<file path="config.mk">
export PLATFORM = asap7
export DESIGN_NAME = fmap_rd_seq
export DESIGN_NICKNAME = d
export VERILOG_FILES = /design/src/rtl/fmap_rd_seq.sv
export SDC_FILE = /design/constraint.sdc
export NUM_CORES = 1
export LEC_CHECK = 0
export BUFFER_PORTS_ARGS = -buffer_cell BUFx4_ASAP7_75t_R
export CORE_ASPECT_RATIO = 1.25
export CORE_MARGIN = 3
export CORE_UTILIZATION = 30
export CORNER = BC
export DETAILED_ROUTE_END_ITERATION = 8
export GPL_ROUTABILITY_DRIVEN = 1
export PLACE_DENSITY = 0.53
export SLEW_MARGIN = 20
export SYNTH_ARGS = -nofsm -noshare
export SYNTH_HDL_FRONTEND = slang
export SYNTH_SLANG_ARGS = --single-unit
export TNS_END_PERCENT = 30
</file>
<file path="constraint.sdc">
# times in ps, capacitances in fF
create_clock -name clk -period 350 [get_ports clk]
set_input_delay 70 -clock clk [delete_from_list [all_inputs] [get_ports clk]]
set_output_delay 70 -clock clk [all_outputs]
set_load 2 [all_outputs]
</file>
<file path="src/rtl/fmap_rd_seq.sv">
// Read-side sequencer for the feature-map buffer.
// Walks a burst of RAM reads and streams the words out through a 4-deep FIFO.
module fmap_rd_seq #(
  parameter int DWIDTH = 24,
  parameter int AWIDTH = 8
) (
  input  logic              clk,
  input  logic              rst,
  input  logic              start,
  input  logic [AWIDTH-1:0] base,
  input  logic [AWIDTH:0]   len,
  output logic [AWIDTH-1:0] ram_adr_r,
  input  logic [DWIDTH-1:0] ram_dat,
  output logic              m_valid,
  input  logic              m_ready,
  output logic [DWIDTH-1:0] m_data,
  output logic              m_last,
  output logic              busy,
  output logic              done
);

  typedef enum logic [1:0] {
    IDLE  = 2'd0,
    RUN   = 2'd1,
    DRAIN = 2'd2
  } state_t;

  localparam logic [AWIDTH:0] ONE = 1;

  state_t state;

  // reads still to be issued in this burst
  logic [AWIDTH:0] remain;

  // p1: read issued last edge, RAM registers it now
  // p2: RAM output valid now, pushed at this edge
  logic p1, p2;
  logic l1, l2;

  logic [DWIDTH-1:0] fmem [4];
  logic [3:0]        flast;
  logic [1:0]        wptr;
  logic [1:0]        rptr;
  logic [2:0]        cnt;

  logic [2:0] inflight;
  logic       issue;
  logic       push;
  logic       pop;

  // credit check uses occupancy before this edge; pops are not credited
  always_comb begin
    inflight = {2'b0, p1} + {2'b0, p2};
    issue    = (state == RUN) && ((cnt + inflight) < 3'd4);
    push     = p2;
    pop      = m_valid & m_ready;
  end

  // show-ahead head of the FIFO drives the stream
  always_comb begin
    m_valid = (cnt != 3'd0);
    m_data  = fmem[rptr];
    m_last  = flast[rptr] & m_valid;
  end

  // burst FSM, address counter and read pipeline tags
  always_ff @(posedge clk or posedge rst) begin
    if (rst) begin
      state     <= IDLE;
      remain    <= '0;
      ram_adr_r <= '0;
      p1        <= 1'b0;
      p2        <= 1'b0;
      l1        <= 1'b0;
      l2        <= 1'b0;
      busy      <= 1'b0;
      done      <= 1'b0;
    end else begin
      done <= 1'b0;
      p2   <= p1;
      l2   <= l1;
      p1   <= 1'b0;
      l1   <= 1'b0;
      unique case (state)
        IDLE: begin
          if (start) begin
            if (len == '0) begin
              done <= 1'b1;
            end else begin
              busy      <= 1'b1;
              ram_adr_r <= base;
              p1        <= 1'b1;
              l1        <= (len == ONE);
              remain    <= len - ONE;
              state     <= (len == ONE) ? DRAIN : RUN;
            end
          end
        end
        RUN: begin
          if (issue) begin
            ram_adr_r <= ram_adr_r + 1'b1;
            p1        <= 1'b1;
            l1        <= (remain == ONE);
            remain    <= remain - ONE;
            if (remain == ONE) begin
              state <= DRAIN;
            end
          end
        end
        DRAIN: begin
          if (pop && m_last) begin
            state <= IDLE;
            busy  <= 1'b0;
            done  <= 1'b1;
          end
        end
        default: state <= IDLE;
      endcase
    end
  end

  // output FIFO, depth 4; push and pop together keep the count
  always_ff @(posedge clk or posedge rst) begin
    if (rst) begin
      for (int i = 0; i < 4; i++) begin
        fmem[i] <= '0;
      end
      flast <= '0;
      wptr  <= '0;
      rptr  <= '0;
      cnt   <= '0;
    end else begin
      if (push) begin
        fmem[wptr]  <= ram_dat;
        flast[wptr] <= l2;
        wptr        <= wptr + 2'd1;
      end
      if (pop) begin
        rptr <= rptr + 2'd1;
      end
      cnt <= cnt + {2'b0, push} - {2'b0, pop};
    end
  end

endmodule
</file>
==> out/qor.txt, run 1 <==
==========================================================================================
Outcome ..................................................................... complete, no violations
Worst hold path class ....................................................... primary input to flop
Tmin final ..................................................................       345 ps
Total of buffers placed on input and output ports ...........................           80
Library cell with the largest summed area after synthesis ...................  DFFASRHQNx1
GRT Total Usage .............................................................        4.57%
Effective utilization at floorplan ..........................................        30.8%
CTS sink cnt ................................................................          132
CTS Buf Count ...............................................................           17
Clock edge transition at the registers on the reported setup and hold paths .        13 ps
Clock latency reported for the late side of the worst-skew pair .............        63 ps
Yosys reg bits ..............................................................          132
Cells after synthesis .......................................................          721
Worst slew margin relative to its limit .....................................        41.9%
Via density per instance ....................................................         6.41
Period utilization ..........................................................        98.5%
I/O pin count ...............................................................           81
DRC violation count after routing ...........................................            0
Sequential fraction of the synthesis area ...................................        48.6%
CP Data Required Time .......................................................       280 ps
Final hold violation count ..................................................            0
Initial detailed-routing violation count ....................................          188
Total power .................................................................    0.00389 W
Async set-reset flop share out of synthesis .................................         100%
Worst Setup Path Type ....................................................... flop to primary output
Resized Gates After CTS .....................................................            0
Setup repair after global routing missed its margin .........................        false
Max cap viols ...............................................................            0
Worst clock skew on the final layout ........................................      3.97 ps
Final total negative setup slack ............................................         0 ps
Clock Tree Root .............................................................        BUFx4
Global-route wire length before repair ......................................      3.51 mm
Total number of H-tree levels ...............................................            4
Number of setup violations in the final report ..............................            0
Netlist area before placement ...............................................      103 µm²
Number of distinct library cells after synthesis ............................           36
Number of max-slew violations in the final report ...........................            0
Pin count of the biggest net entering global routing ........................           69
R2R Setup Slk ...............................................................       110 ps
Post-detailed-route count of antenna-violating nets .........................            0
Number of core rows .........................................................           75
Number of cells in the finished layout apart from fillers ...................         1081
Core area ...................................................................      335 µm²
Area of combinational cells with multiple inputs ............................     45.8 µm²
Mean instance size in the synthesized netlist ...............................    0.143 µm²
Ant diodes ..................................................................            0
CP endpoint kind ............................................................ primary output
CTS tree ....................................................................        built
Post-Place Setup Slack ......................................................      82.0 ps
Via Count ...................................................................         6925
Detailed-route wire length per cell .........................................      2.08 µm
FF/Latch Area ...............................................................     50.0 µm²
Yosys Warn Count ............................................................            1
Total congestion overflow after global routing ..............................            0
First drt pass iteration count ..............................................            4
Data arrival time at the worst-slack endpoint ...............................       275 ps
Total power divided by cell area ............................................ 31200 nW/µm²
Height of the die ...........................................................      26.7 µm
DRT Wirelength ..............................................................      2.25 mm
Number of global-route vias before repair ...................................         6227
Ratio of cells with drive above 1 in the final layout .......................        30.7%
Highest Clock Rate ..........................................................     2900 MHz
Width of the die ............................................................      22.6 µm
Critical path startpoint category ...........................................         flop
Final weighted congestion in routability-driven placement ...................        0.511
Transition time of the tightest slew-check pin ..............................       186 ps
Post-detail-place hpwl ......................................................      1.55 mm
Yosys top cell area share ...................................................        48.6%
Leakage .....................................................................      60.9 nW
Largest cells by area after synthesis ....................................... DFFASRHQNx1 (49%), NAND2x1 (11%), OA21x2 (11%)
Highest ir drop seen on vdd .................................................      9.79 mV
Final layout net count ......................................................          964
Area added between synthesis and finish .....................................        21.0%
Clock buffer depth ..........................................................            2
Die area ....................................................................      603 µm²
Count of fill cells added during filler insertion ...........................         1656
Worst path setup slack after routing ........................................      5.22 ps
Most used flip-flop cell after synthesis ....................................  DFFASRHQNx1
Placed cells ................................................................         1049
Largest driver fanout on the critical path ..................................           68
Util after Layout ...........................................................        37.2%
==========================================================================================
state kept, by name, indices dropped and copies added, names as in the netlist, 2 cells and up:
signal,count
cnt,3
flast,4
fmem,96
ram_adr_r,8
remain,9
rptr,2
state,2
wptr,2
synth_stat cells, types with 3 or more instances:
library cell	n
DFFASRHQNx1	132
NAND2x1	132
OA21x2	106
INVx1	80
AO21x1	64
BUFx2	43
OA211x2	28
NOR2x1	27
OR3x1	17
AND3x1	14
OAI21x1	13
XNOR2x2	8
AND2x2	7
AOI22x1	5
OAI22x1	5
AOI21x1	4
OR4x1	4
AND5x1	3
AO32x1	3
XOR2x2	3
routing by layer:
layer	track usage [%]	up-vias	routed length, µm
M3	8.65	237	1060
M1	-	2657	-
M4	2.50	55	215
M5	1.54	0	86
M7	0	-	0
M2	9.76	3976	885
M6	0	0	0
cell families (layout without fill, tap and decap cells):
family,Yosys count,in the layout,share of synthesized area [%]
flops,132,132,48.6
fa+ha+maj,1,1,0.198
buf+inv,128,207,6.90
compound gates,237,237,24.3
other cells,1,132,0.0425
xor+xnor,11,11,1.71
simple gates,211,211,18.3
worst max-delay path: stages, from the launching register on:
cell and delay [ps]:
DFFASRHQNx1 45, BUFx6f 23, NAND2x1 32, OA211x2 24, AO21x1 12, BUFx4 19
layout by cell type, fill, tap and decap left out, drive strengths merged, types with 7 or more instances in the layout:
| master | n |
|---|---|
| TIEHI | 132 |
| XNOR2 | 8 |
| OAI21 | 13 |
| OA211 | 28 |
| AND2 | 7 |
| OR3 | 17 |
| BUF | 121 |
| DFFASRHQN | 132 |
| OA21 | 106 |
| AND3 | 14 |
| INV | 86 |
| AO21 | 64 |
| NOR2 | 27 |
| NAND2 | 132 |
report_power, final:
| part | internal [W] | switching (W) | leakage [nW] | total [W] |
|---|---|---|---|---|
| Clock | 0.000403 | 0.000234 | 5.00 | 0.000637 |
| Sequential | 0.00102 | 0.000267 | 16.0 | 0.00129 |
| Combinational | 0.00109 | 0.000877 | 39.9 | 0.00196 |
| Total | 0.00251 | 0.00138 | 60.9 | 0.00389 |
repair_timing:
item | in CTS | in global routing
endpoints found under the setup margin | 0 | 3
hold buffers | 0 | 0
setup buffers | 0 | 0
cell type report:
| class | count | share of cell area, % |
|---|---|---|
| Sequential cell | 132 | 40.2 |
| Multi-Input combinational cell | 460 | 36.8 |
| Timing Repair Buffer | 94 | 7.68 |
| Tie cell | 132 | 4.63 |
| Clock buffer | 27 | 4.05 |
| Tap cell | 150 | 3.51 |
| Inverter | 81 | 2.88 |
| Clock inverter | 5 | 0.328 |
final timing paths:
kind	cells after the start	from	to
max	5	rptr[1]	m_data[1]
min	3	base[3]	ram_adr_r[3]
max reg2reg	6	p2	remain[7]
min reg2reg	1	l1	l2
max in group asynchronous	3	rst	fmem[91]
min in group asynchronous	2	rst	fmem[4]
metrics by stage:
step	area (µm²)	hold slack, ps
2_1_floorplan	109	30.8
3_3_place_gp	119	31.9
3_5_place_dp	119	31.4
4_1_cts	125	22.6
5_1_grt	125	22.8
6_report	125	25.5
Power figures use the tool's default switching activity.
==> run 2, diff against run 1 <==
CELL_PAD_IN_SITES_DETAIL_PLACEMENT = 1   (was default)
CELL_PAD_IN_SITES_GLOBAL_PLACEMENT = 1   (was default)
PLACE_DENSITY = 0.61   (was 0.53)
==> run 2 against run 1 <==
Effect of this change: via count down 1.4%; total power down 0.79%; global-route usage up 0.075 points; first-iteration DRC count down 28%; sequential share of layout area up 0.076 points; core utilization down 0.070 points; critical path type unchanged.
==> out/qor.txt, run 2 (synthesized netlist as in run 1, its figures left out) <==
==========================================================================================
Outcome ..................................................................... complete, no violations
Height of the die ...........................................................      26.7 µm
Routed wire length on M4 ....................................................       187 µm
Master of the slowest instance on the critical path .........................  DFFASRHQNx1
Number of hold buffers added after cts ......................................            0
CP endpoint kind ............................................................ primary output
Resized Gates After CTS .....................................................            0
Width of the die ............................................................      22.6 µm
Flip-flop count of the largest register, all copies and words added .........           96
Pin count of the biggest net entering global routing ........................           58
Sum of buffers and inverters on the critical path ...........................            2
CP Data Required Time .......................................................       280 ps
Worst clock skew on the final layout ........................................      3.48 ps
Leakage .....................................................................      60.6 nW
Critical path, cell by cell ................................................. BUFx3 -> OA211x2 -> AO21x1 -> BUFx4
Total number of H-tree levels ...............................................            4
Critical path startpoint ....................................................      rptr[1]
Clock latency reported for the late side of the worst-skew pair .............        63 ps
Tmin final ..................................................................       313 ps
GRT Total Usage .............................................................        4.65%
M3 Wirelength ...............................................................      1.11 mm
Register name with the most flops ...........................................         fmem
Final total negative setup slack ............................................         0 ps
Total congestion overflow after global routing ..............................            0
I/O pin count ...............................................................           81
Setup repair after global routing missed its margin .........................        false
Global-route wire length before repair ......................................      3.54 mm
Core area ...................................................................      335 µm²
Max cap viols ...............................................................            0
Critical path startpoint category ...........................................         flop
Startpoint of the most critical register-to-register path ...................           p2
Post-detailed-route count of antenna-violating nets .........................            0
Final layout net count ......................................................          963
Final hold violation count ..................................................            0
Data arrival time at the worst-slack endpoint ...............................       243 ps
Number of core rows .........................................................           75
Number of setup violations in the final report ..............................            0
First drt pass iteration count ..............................................            4
Total power divided by cell area ............................................ 31100 nW/µm²
Number of global-route vias before repair ...................................         6414
CTS tree ....................................................................        built
DRT Wirelength ..............................................................      2.28 mm
Die area ....................................................................      603 µm²
Ratio of cells with drive above 1 in the final layout .......................        30.6%
Period utilization ..........................................................        89.4%
Worst path setup slack after routing ........................................      37.0 ps
CTS sink cnt ................................................................          132
Clock buffer depth ..........................................................            2
Post-Place Setup Slack ......................................................      83.3 ps
Highest ir drop seen on vdd .................................................      8.98 mV
Area added between synthesis and finish .....................................        20.8%
Post-detail-place hpwl ......................................................      1.58 mm
Top delay family on crit path ............................................... buffers and inverters
Initial detailed-routing violation count ....................................          135
WL M2 .......................................................................       907 µm
CTS Buf Count ...............................................................           17
Number of max-slew violations in the final report ...........................            0
Registers with the highest flip-flop counts ................................. fmem: 96 flops, remain: 9 flops, ram_adr_r: 8 flops
Clock edge transition at the registers on the reported setup and hold paths .        13 ps
Highest Clock Rate ..........................................................     3190 MHz
Clock Tree Root .............................................................        BUFx4
Worst Setup Path Type ....................................................... flop to primary output
Largest driver fanout on the critical path ..................................           44
Detailed-route wire length per cell .........................................      2.11 µm
Final weighted congestion in routability-driven placement ...................        0.522
Transition time of the tightest slew-check pin ..............................       165 ps
Worst slew margin relative to its limit .....................................        48.6%
DRC violation count after routing ...........................................            0
Total of buffers placed on input and output ports ...........................           80
Peak per-stage delay on the critical path ...................................        45 ps
Via density per instance ....................................................         6.32
Effective utilization at floorplan ..........................................        30.8%
Ant diodes ..................................................................            0
Count of fill cells added during filler insertion ...........................         1959
Launch instance of the worst min-delay path .................................      base[4]
Worst hold path class ....................................................... primary input to flop
Highest-count cells in the layout ignoring fill and taps .................... NAND2x1 (132), DFFASRHQNx1 (132), TIEHIx1 (132)
Via Count ...................................................................         6828
Postcts setup bufs ..........................................................            0
==========================================================================================
## run 2: changes by cell type in the layout (fill, tap and decap cells not counted), moves of 2 or more
cell,previous run,this run
BUFx3,11,9
BUFx2,3,0
INVx3,3,5
INVx4,3,5
## run 2: path summary, 6_finish.rpt
path,depth (start not counted),end,slack (ps)
setup / recovery,4,m_data[8],37
min in group asynchronous,2,ram_adr_r[4],29
hold reg to reg,1,l2,32
hold / removal,3,ram_adr_r[4],26
max in group asynchronous,3,fmem[22],223
setup reg to reg,4,fmem[23],111
## run 2: through the flow
stage	instances	hold WS (ps)	power [W]	area [µm²]	utilization (%)
floorplan	852	30.8	0.00289	109	-
global placement	1048	31.3	0.00328	119	35.6
detailed placement	1048	31.6	0.00329	119	35.6
CTS	1080	22.0	0.00391	124	37.2
global route	1080	22.3	0.00403	124	37.2
finish	1080	26.1	0.00386	124	37.2
## run 2: cell type report
type | instances | area, µm² | area share [%]
multi-input cells | 460 | 45.8 | 36.8
flip-flops and latches | 132 | 50.0 | 40.2
repair buffers | 93 | 9.54 | 7.67
inverters | 81 | 3.59 | 2.88
clock inverters | 10 | 0.831 | 0.668
clock buffers | 22 | 4.42 | 3.55
tie cells | 132 | 5.77 | 4.64
well taps | 150 | 4.37 | 3.52
## run 2: report_power, final
part / total, W / leakage [nW] / switching (W) / internal, W
Sequential: 0.00129 / 16.0 / 0.000266 / 0.00102
Combinational: 0.00196 / 39.8 / 0.000877 / 0.00108
Clock: 0.000614 / 4.80 / 0.000246 / 0.000368
Total: 0.00386 / 60.6 / 0.00139 / 0.00247
## run 2: layer usage
| layer | global-route usage [%] | up-vias | share of wire [%] |
|---|---|---|---|
| M7 | 0 | - | 0 |
| M6 | 0 | 0 | 0 |
| M5 | 1.43 | 2 | 3.3 |
| M4 | 2.25 | 61 | 8.2 |
| M3 | 9.22 | 211 | 49 |
| M2 | 9.78 | 3899 | 40 |
| M1 | - | 2655 | - |
## run 2: worst register-to-register path, stage delays in order, from the launching register on
cell,delay [ps]
DFFASRHQNx1,65
OR3x1,64
BUFx6f,36
NAND2x1,42
OA21x2,18
